$ cat config.mk
export PLATFORM = ihp-sg13g2
export DESIGN_NAME = fifo_burst_reader
export DESIGN_NICKNAME = d
export VERILOG_FILES = /design/src/rtl/fifo_burst_reader_pkg.sv /design/src/rtl/stream_skid_buf.sv /design/src/rtl/fifo_burst_reader.sv
export SDC_FILE = /design/constraint.sdc
export NUM_CORES = 1
export LEC_CHECK = 0
export BUFFER_PORTS_ARGS = -buffer_cell sg13g2_buf_2
export CORE_MARGIN = 20
export CORE_UTILIZATION = 30
export CTS_CLUSTER_SIZE = 8
export DETAILED_ROUTE_END_ITERATION = 8
export SYNTH_ARGS = -nofsm -noshare
export SYNTH_HDL_FRONTEND = slang
export SYNTH_SLANG_ARGS = --single-unit
export TNS_END_PERCENT = 20
$ cat constraint.sdc
create_clock -name clk -period 0.99 [get_ports clk]
set_input_delay 0.099 -clock clk [delete_from_list [all_inputs] [get_ports clk]]
set_output_delay 0.099 -clock clk [all_outputs]
set_load 0.02 [all_outputs]
$ cat src/rtl/fifo_burst_reader_pkg.sv
// fifo_rd_pkg: shared state encoding and sizing constants for the FIFO burst reader.
package fifo_rd_pkg;
    typedef enum logic [1:0] {IDLE, RUN, DONE} state_t;
    localparam int BUF_DEPTH = 2;
    localparam int CNT_W = $clog2(BUF_DEPTH + 1);
    localparam int DEF_DATA_W = 16;
    localparam int DEF_LEN_W = 10;
endpackage

$ cat src/rtl/stream_skid_buf.sv
// stream_skid_buf: 2-entry in-order buffer; entry e0 is always the head.
module stream_skid_buf
    import fifo_rd_pkg::*;
#(
    parameter int DATA_W = DEF_DATA_W
) (
    input  logic              clk,
    input  logic              rst_n,
    input  logic              push,
    input  logic [DATA_W-1:0] din,
    input  logic              pop,
    output logic [DATA_W-1:0] head,
    output logic [CNT_W-1:0]  cnt
);
    logic [DATA_W-1:0] e0, e1;
    assign head = e0;
    always_ff @(posedge clk or negedge rst_n) begin
        if (!rst_n) begin
            e0  <= '0;
            e1  <= '0;
            cnt <= '0;
        end else begin
            case ({push, pop})
                2'b10: if (cnt == CNT_W'(0)) e0 <= din; else e1 <= din;
                2'b01: e0 <= e1;
                // simultaneous push/pop: the new word lands behind whatever stays
                2'b11: if (cnt == CNT_W'(1)) e0 <= din; else begin e0 <= e1; e1 <= din; end
                default: ;
            endcase
            cnt <= cnt + CNT_W'(push) - CNT_W'(pop);
        end
    end
endmodule

$ cat src/rtl/fifo_burst_reader.sv
// fifo_burst_reader: drains burst_len words from a registered-output FIFO onto a
// valid/ready stream, absorbing the one-cycle read latency with a 2-entry buffer.
module fifo_burst_reader
    import fifo_rd_pkg::*;
#(
    parameter int DATA_W = DEF_DATA_W,
    parameter int LEN_W  = DEF_LEN_W
) (
    input  logic              clk,
    input  logic              rst_n,
    input  logic              start,
    input  logic [LEN_W-1:0]  burst_len,
    input  logic              fifo_empty,
    input  logic [DATA_W-1:0] fifo_dout,
    output logic              fifo_ren,
    output logic              m_valid,
    output logic [DATA_W-1:0] m_data,
    output logic              m_last,
    input  logic              m_ready,
    output logic              busy,
    output logic              done
);
    state_t           state;
    logic [LEN_W-1:0] req_left, acc_left;
    logic             inflight, accept;
    logic [CNT_W-1:0] buf_cnt;
    // a read is only issued when its word is guaranteed a buffer slot
    assign fifo_ren = (state == RUN) && (req_left != '0) && !fifo_empty &&
                      ((buf_cnt + CNT_W'(inflight)) < CNT_W'(BUF_DEPTH));
    assign m_valid  = buf_cnt != '0;
    assign m_last   = m_valid && (acc_left == LEN_W'(1));
    assign accept   = m_valid && m_ready;
    assign busy     = state == RUN;
    assign done     = state == DONE;
    stream_skid_buf #(.DATA_W(DATA_W)) u_buf (
        .clk  (clk),
        .rst_n(rst_n),
        .push (inflight),
        .din  (fifo_dout),
        .pop  (accept),
        .head (m_data),
        .cnt  (buf_cnt)
    );
    always_ff @(posedge clk or negedge rst_n) begin
        if (!rst_n) begin
            state    <= IDLE;
            req_left <= '0;
            acc_left <= '0;
            inflight <= 1'b0;
        end else begin
            inflight <= fifo_ren;
            case (state)
                IDLE: if (start && burst_len != '0) begin
                    state    <= RUN;
                    req_left <= burst_len;
                    acc_left <= burst_len;
                end
                RUN: begin
                    if (fifo_ren) req_left <= req_left - LEN_W'(1);
                    if (accept) acc_left <= acc_left - LEN_W'(1);
                    if (accept && m_last) state <= DONE;
                end
                default: state <= IDLE;
            endcase
        end
    end
endmodule

* Word level (Yosys, flattened, before mapping)
Cells that the tools add are included.
W data, S select, Z words.
** Storage, ports and cells
- Output and inout port bits :: 21
- Register bits after elaboration :: 57
- Word-level logic and storage cells :: 61
** Operators by class
- Muxes and demuxes :: 14
- Order comparisons :: 1
- Reductions and logical operators :: 21
- $add $sub $neg :: 4
- Equality and inequality tests :: 14
** Operators with widths (number)
- $mux W16 :: 4
- $pmux W16 S3 :: 1
- $pmux W10 S2 :: 2
- $pmux W16 S2 :: 1
- $mux W10 :: 3
- $reduce_bool A10 Y1 :: 2
- $sub A10 B1 Y10 const B :: 2
- $eq A10 B1 Y1 const B :: 1
- $reduce_and A3 Y1 :: 3
- $ne A2 B2 Y1 const B :: 4
- $logic_and A1 B1 Y1 :: 7
- $eq A2 B1 Y1 const B :: 3
- $eq A2 B2 Y1 const B :: 3
- $ne A2 B1 Y1 const B :: 3
- $reduce_bool A2 Y1 :: 3
- $logic_not A2 Y1 :: 2
- $mux W2 :: 2
- $pmux W2 S2 :: 1
- $reduce_and A2 Y1 :: 2
- $reduce_bool A3 Y1 :: 1
- $add A2 B1 Y2 :: 1
- $lt A2 B2 Y1 const B :: 1
- $sub A2 B1 Y2 :: 1
- $logic_not A1 Y1 :: 1

* Logic depth before layout (Yosys ltp)
- Word-level depth :: 6
- Depth in mapped cells :: 7
- Mapped depth without buffers :: 6

* Cells and area by module
Synthesis repeated with hierarchy kept, for this count alone.
** Unflattened totals
- Cells, all modules :: 342
- Area, all modules :: 5687.7 um^2
** Modules (own cells, without submodules)
- stream_skid_buf :: area each 2952.0 um^2, seq. area each 1665.6 um^2, cells an instance 155, times used 1
- fifo_burst_reader :: area each 2735.7 um^2, seq. area each 1126.7 um^2, cells an instance 187, times used 1

* Worst setup path after synthesis
Ideal clock, no wire load.
- Path kind :: reg-to-reg
- Start point :: register state[1]
- End point :: register req_left[1]
- Arrival time :: 0.956 ns
- Stages on the path, launching flop included :: 7
- Clock period less this slack :: 1.084 ns
- Library setup time :: 0.128 ns
- Path buffers :: 0
- Slack :: -0.094 ns
- Cell sequence :: dfrbpq_1 -> nand2b_2 -> nor2_1 -> nand4_1 -> inv_4 -> o21ai_1 -> a22oi_1
** Between the ends
- Cells in the longest elaborated chain, start to end :: 6
** Ends and longest elaborated chain
- from (decl) :: RTL line fifo_burst_reader.sv:23 : state_t state;
- from (signal assigned) :: RTL line fifo_burst_reader.sv:46 : state <= IDLE;
- from (signal assigned) :: RTL line fifo_burst_reader.sv:54 : state <= RUN;
- from (signal assigned) :: RTL line fifo_burst_reader.sv:61 : if (accept && m_last) state <= DONE;
- $eq A2 B1 Y1 :: RTL line fifo_burst_reader.sv:28 : assign fifo_ren = (state == RUN) && (req_left != '0) && !fifo_empty &&
- $logic_and A1 B1 Y1 (3 in series) :: RTL line fifo_burst_reader.sv:28
- net fifo_ren :: RTL line fifo_burst_reader.sv:15 : output logic fifo_ren,
- $ne A2 B2 Y1 (no source line)
- $reduce_and A3 Y1 (no source line)
- to (signal assigned) :: RTL line fifo_burst_reader.sv:55 : req_left <= burst_len;
- to (signal assigned) :: RTL line fifo_burst_reader.sv:59 : if (fifo_ren) req_left <= req_left - LEN_W'(1);
- to (decl) :: RTL line fifo_burst_reader.sv:24 : logic [LEN_W-1:0] req_left, acc_left;
The timed path passes the listed nets, and every way through them passes these cells.
A chain may end at the register's enable or synchronous reset.

* Worst setup path in the final report
- Start point :: register state[1]
- End point :: output fifo_ren
** Between the ends
- Cells in the longest elaborated chain, start to end :: 4
** Ends and longest elaborated chain (RTL line)
- $eq A2 B1 Y1 :: fifo_burst_reader.sv:28
- $logic_and A1 B1 Y1 (3 in series) :: fifo_burst_reader.sv:28
- to (decl) :: fifo_burst_reader.sv:15
No other way between the ends.

==> metrics.txt <==
status=finished with violations; failing checks=max-fanout violations, negative setup slack; final worst slack=-0.286 ns; DR iter-0 viols=173; Top-Level Pins=52; Total GRT Usage=0.0586; Commonest cells post-synth=dfrbpq_1, a21oi_1, nor2_1, o21ai_1, inv_1; Rel. slew slack=0.902; RePlAce Congestion=about 0.47; DP Cell Count=slightly below 500; crit-path max FO=4; crit end category=primary output; Switch Pwr=roughly 3600 uW; Yosys reg bits=57; syn_area_per_cell=16.1 um2; CTS tree=built; startpoint types=flop; vias in the first global route=~3200; vias per cell=approximately 5.7; Fin Setup TNS=-2.90 ns; number of fillers in the final layout=between 1000 and 1500; Overflow after GRT=0; vias=approximately 3200; crit share post-route=1.29; Critical Path AT=1.18 ns; reg2reg end=req_left[6]; max-fanout violation count=1; CP Cell Sequence=nand2b_2, nor2_2, nand4_1, inv_4, buf_8, buf_8, buf_8; Antenna Nets Post-Route=0; final hold viol count=0; 1st-pass router iterations=4; # DRC=0; Layout area overhead=50.3%; nets=approximately 580; clk root buf=buf_4; row cnt=35; Stages on worst setup path=7; crit path launch=state[1]; slack of the worst reg-to-reg path=-0.17 ns; Final Skew=about 0.0071 ns; number of clock sinks=57; Yosys cell types=33; initial antenna violation count=0; share of post-route cells with drive strength above 1=0.284; # setup viols final=28; # H-tree levels=4; max-slew violation count=0; top-count cell post-synth=dfrbpq_1; WP data required=approximately 0.89 ns; final WL=roughly 13 mm; Slowest-stage cell, CP=dfrbpq_2; first-pass GRT wire length=slightly above 20 mm; Pwr Total=approximately 12000 uW; worst-skew pair later-pin latency=about 0.33 ns; total CTS buffers=17; Initial Util=0.307; Crit path max-delay family=simple AND/OR/NAND/NOR gates; pin count of the biggest net entering global routing=17; die height=roughly 180 um; syn_nets=371; Sw Share=0.296; Die ar.=between 30000 and 40000 um2; Max Cap Violations=0; Gate power share=0.407; main flop type after synthesis=dfrbpq_1; total number of yosys warnings=1; delay of the slowest cell on the worst path=0.19 ns; Crit path buffers/inverters=4; Internal=approximately 8500 uW; # port buffers=51; RSZ-0062 raised after global routing=yes; core area=~18000 um2; most used cell, CP=buf_8; CP Class=flop to primary output; top post-synthesis cells by area=dfrbpq_1, a21oi_1, o21ai_1, mux2_1, nor2_1; deepest clock path buffer count=2; Sequential Power Share=0.421; ant diodes=0; Clk pin slew, worst setup/hold paths=around 0.03 ns; Layout Cells excl Fill=559; VDD IR max=9360 uV; post-DR wirelength/cell=between 20 and 25 um; RR Startpoint=state[1]; hpwl dp=9.40 mm; clock share of power=0.172; Tmin final=roughly 1.3 ns; Max Clk Rate=between 0.7 and 0.8 GHz; Seq/Total Area, Yosys=0.510; Well Taps=0; dominant cell type by area after synthesis=dfrbpq_1; worst min-delay path category=primary input to asynchronous set/reset pin; worst-margin pin slew=between 0.2 and 0.25 ns; Die X=175 um; post-synth top area share=0.510; Cell Area, Synth=~5500 um2; Post-Syn Instances=340; Reg2Reg Depth=8; Pleak=0.661 uW; PD cells=roughly 1500 nW/um2
[sequential cells by signal (all words and copies together), names as in the netlist]
| name | flops |
|---|---|
| u_buf.cnt | 2 |
| req_left | 10 |
| u_buf.e1 | 16 |
| inflight | 1 |
| acc_left | 10 |
| state | 2 |
| u_buf.head | 16 |
[how the worst max path moves through the flow]
stage / to
finish: fifo_ren
global route: fifo_ren
CTS: fifo_ren
detailed placement: acc_left[6]
global placement: req_left[4]
floorplan: req_left[3]
[worst register-to-register path, stage by stage (launching register included)]
cell      delay (ns)
dfrbpq_2        0.19
nand2b_2        0.14
nor2_2          0.06
nand4_1         0.19
buf_1           0.13
buf_2           0.09
buf_2           0.08
a22oi_1         0.09
o21ai_1         0.08
[final cells by class]
type | count | area, um2 | area share
clock inverters | 7 | 38.1 | 0.00463
multi-input cells | 241 | 2550 | 0.310
flip-flops and latches | 57 | 2810 | 0.341
inverters | 25 | 158 | 0.0192
repair buffers | 204 | 2230 | 0.271
clock buffers | 25 | 450 | 0.0546
[power by group through the flow]
stage          registers [uW]  clock network, uW  logic [uW]
6_report                 5110               2090        4930
5_1_grt                  5190               2230        5400
4_1_cts                  5060               2120        4340
3_5_place_dp             5070                  0        3860
3_3_place_gp             5040                  0        3800
2_1_floorplan            5240                  0        2110
[metal layers]
| metal | GRT usage | routed length (um) |
|---|---|---|
| Metal5 | 0 | 28 |
| Metal4 | 0.00103 | 435 |
| Metal3 | 0.0786 | 4820 |
| Metal2 | 0.166 | 8010 |
[logic make-up (layout without fill, tap and decap cells)]
family	count (synthesis)	count (layout)	share of synthesized area
AOI/OAI and AO/OA	93	93	0.168
xor gates and xnor gates	2	2	0.00530
buffers and inverters	42	261	0.0507
DFF	57	57	0.510
muxes	16	16	0.0530
and+or+nand+nor	130	130	0.213
[what timing repair did]
item / 4_1_cts / 5_1_grt
endpoints found under the hold margin: 17 / 0
setup buffers: 16 / 19
endpoints found under the setup margin: 49 / 52
hold buffers: 16 / 0
resized for setup: 38 / 47
pin swaps: 13 / 38
gates cloned: 0 / 0
[per-stage QoR]
step / hold WS, ns / cell area, um2 / utilization / worst slack (ns)
3_5_place_dp: 0.293 / 6770 / 0.379 / -0.168
2_1_floorplan: 0.196 / 5500 / - / -0.0377
6_report: 0.0300 / 8240 / 0.462 / -0.286
5_1_grt: 0.00565 / 8240 / 0.462 / -0.369
3_3_place_gp: 0.292 / 6770 / 0.379 / -0.150
4_1_cts: 0.0132 / 7830 / 0.439 / -0.320
[cells in the final DEF, fill, tap and decap left out, types with 2 or more instances in the layout]
cell type      Yosys  routed
nor4_2             2       5
nand2b_1           5       5
nor2b_1           20      10
buf_2              3      66
a21o_1             4       3
buf_8              0      38
nand3_1           11      11
a221oi_1           8       8
nand4_1            7       7
a21oi_2            0       5
a22oi_1           11      11
inv_2              0       2
dfrbpq_1          57      50
nand2_1           18      18
nor2b_2            0      10
mux2_1            16      16
nor2_1            35      31
dlygate4sd3_1      0      16
or2_1              6       6
dfrbpq_2           0       7
nor3_1            10       6
nor3_2             1       5
nor2_2             1       5
or3_1              2       2
buf_16             0       2
nand3b_1           2       2
buf_4              1       8
a21oi_1           36      31
o21ai_1           34      34
buf_1             13      99
inv_1             24      28
Power figures use the tool's default switching activity.
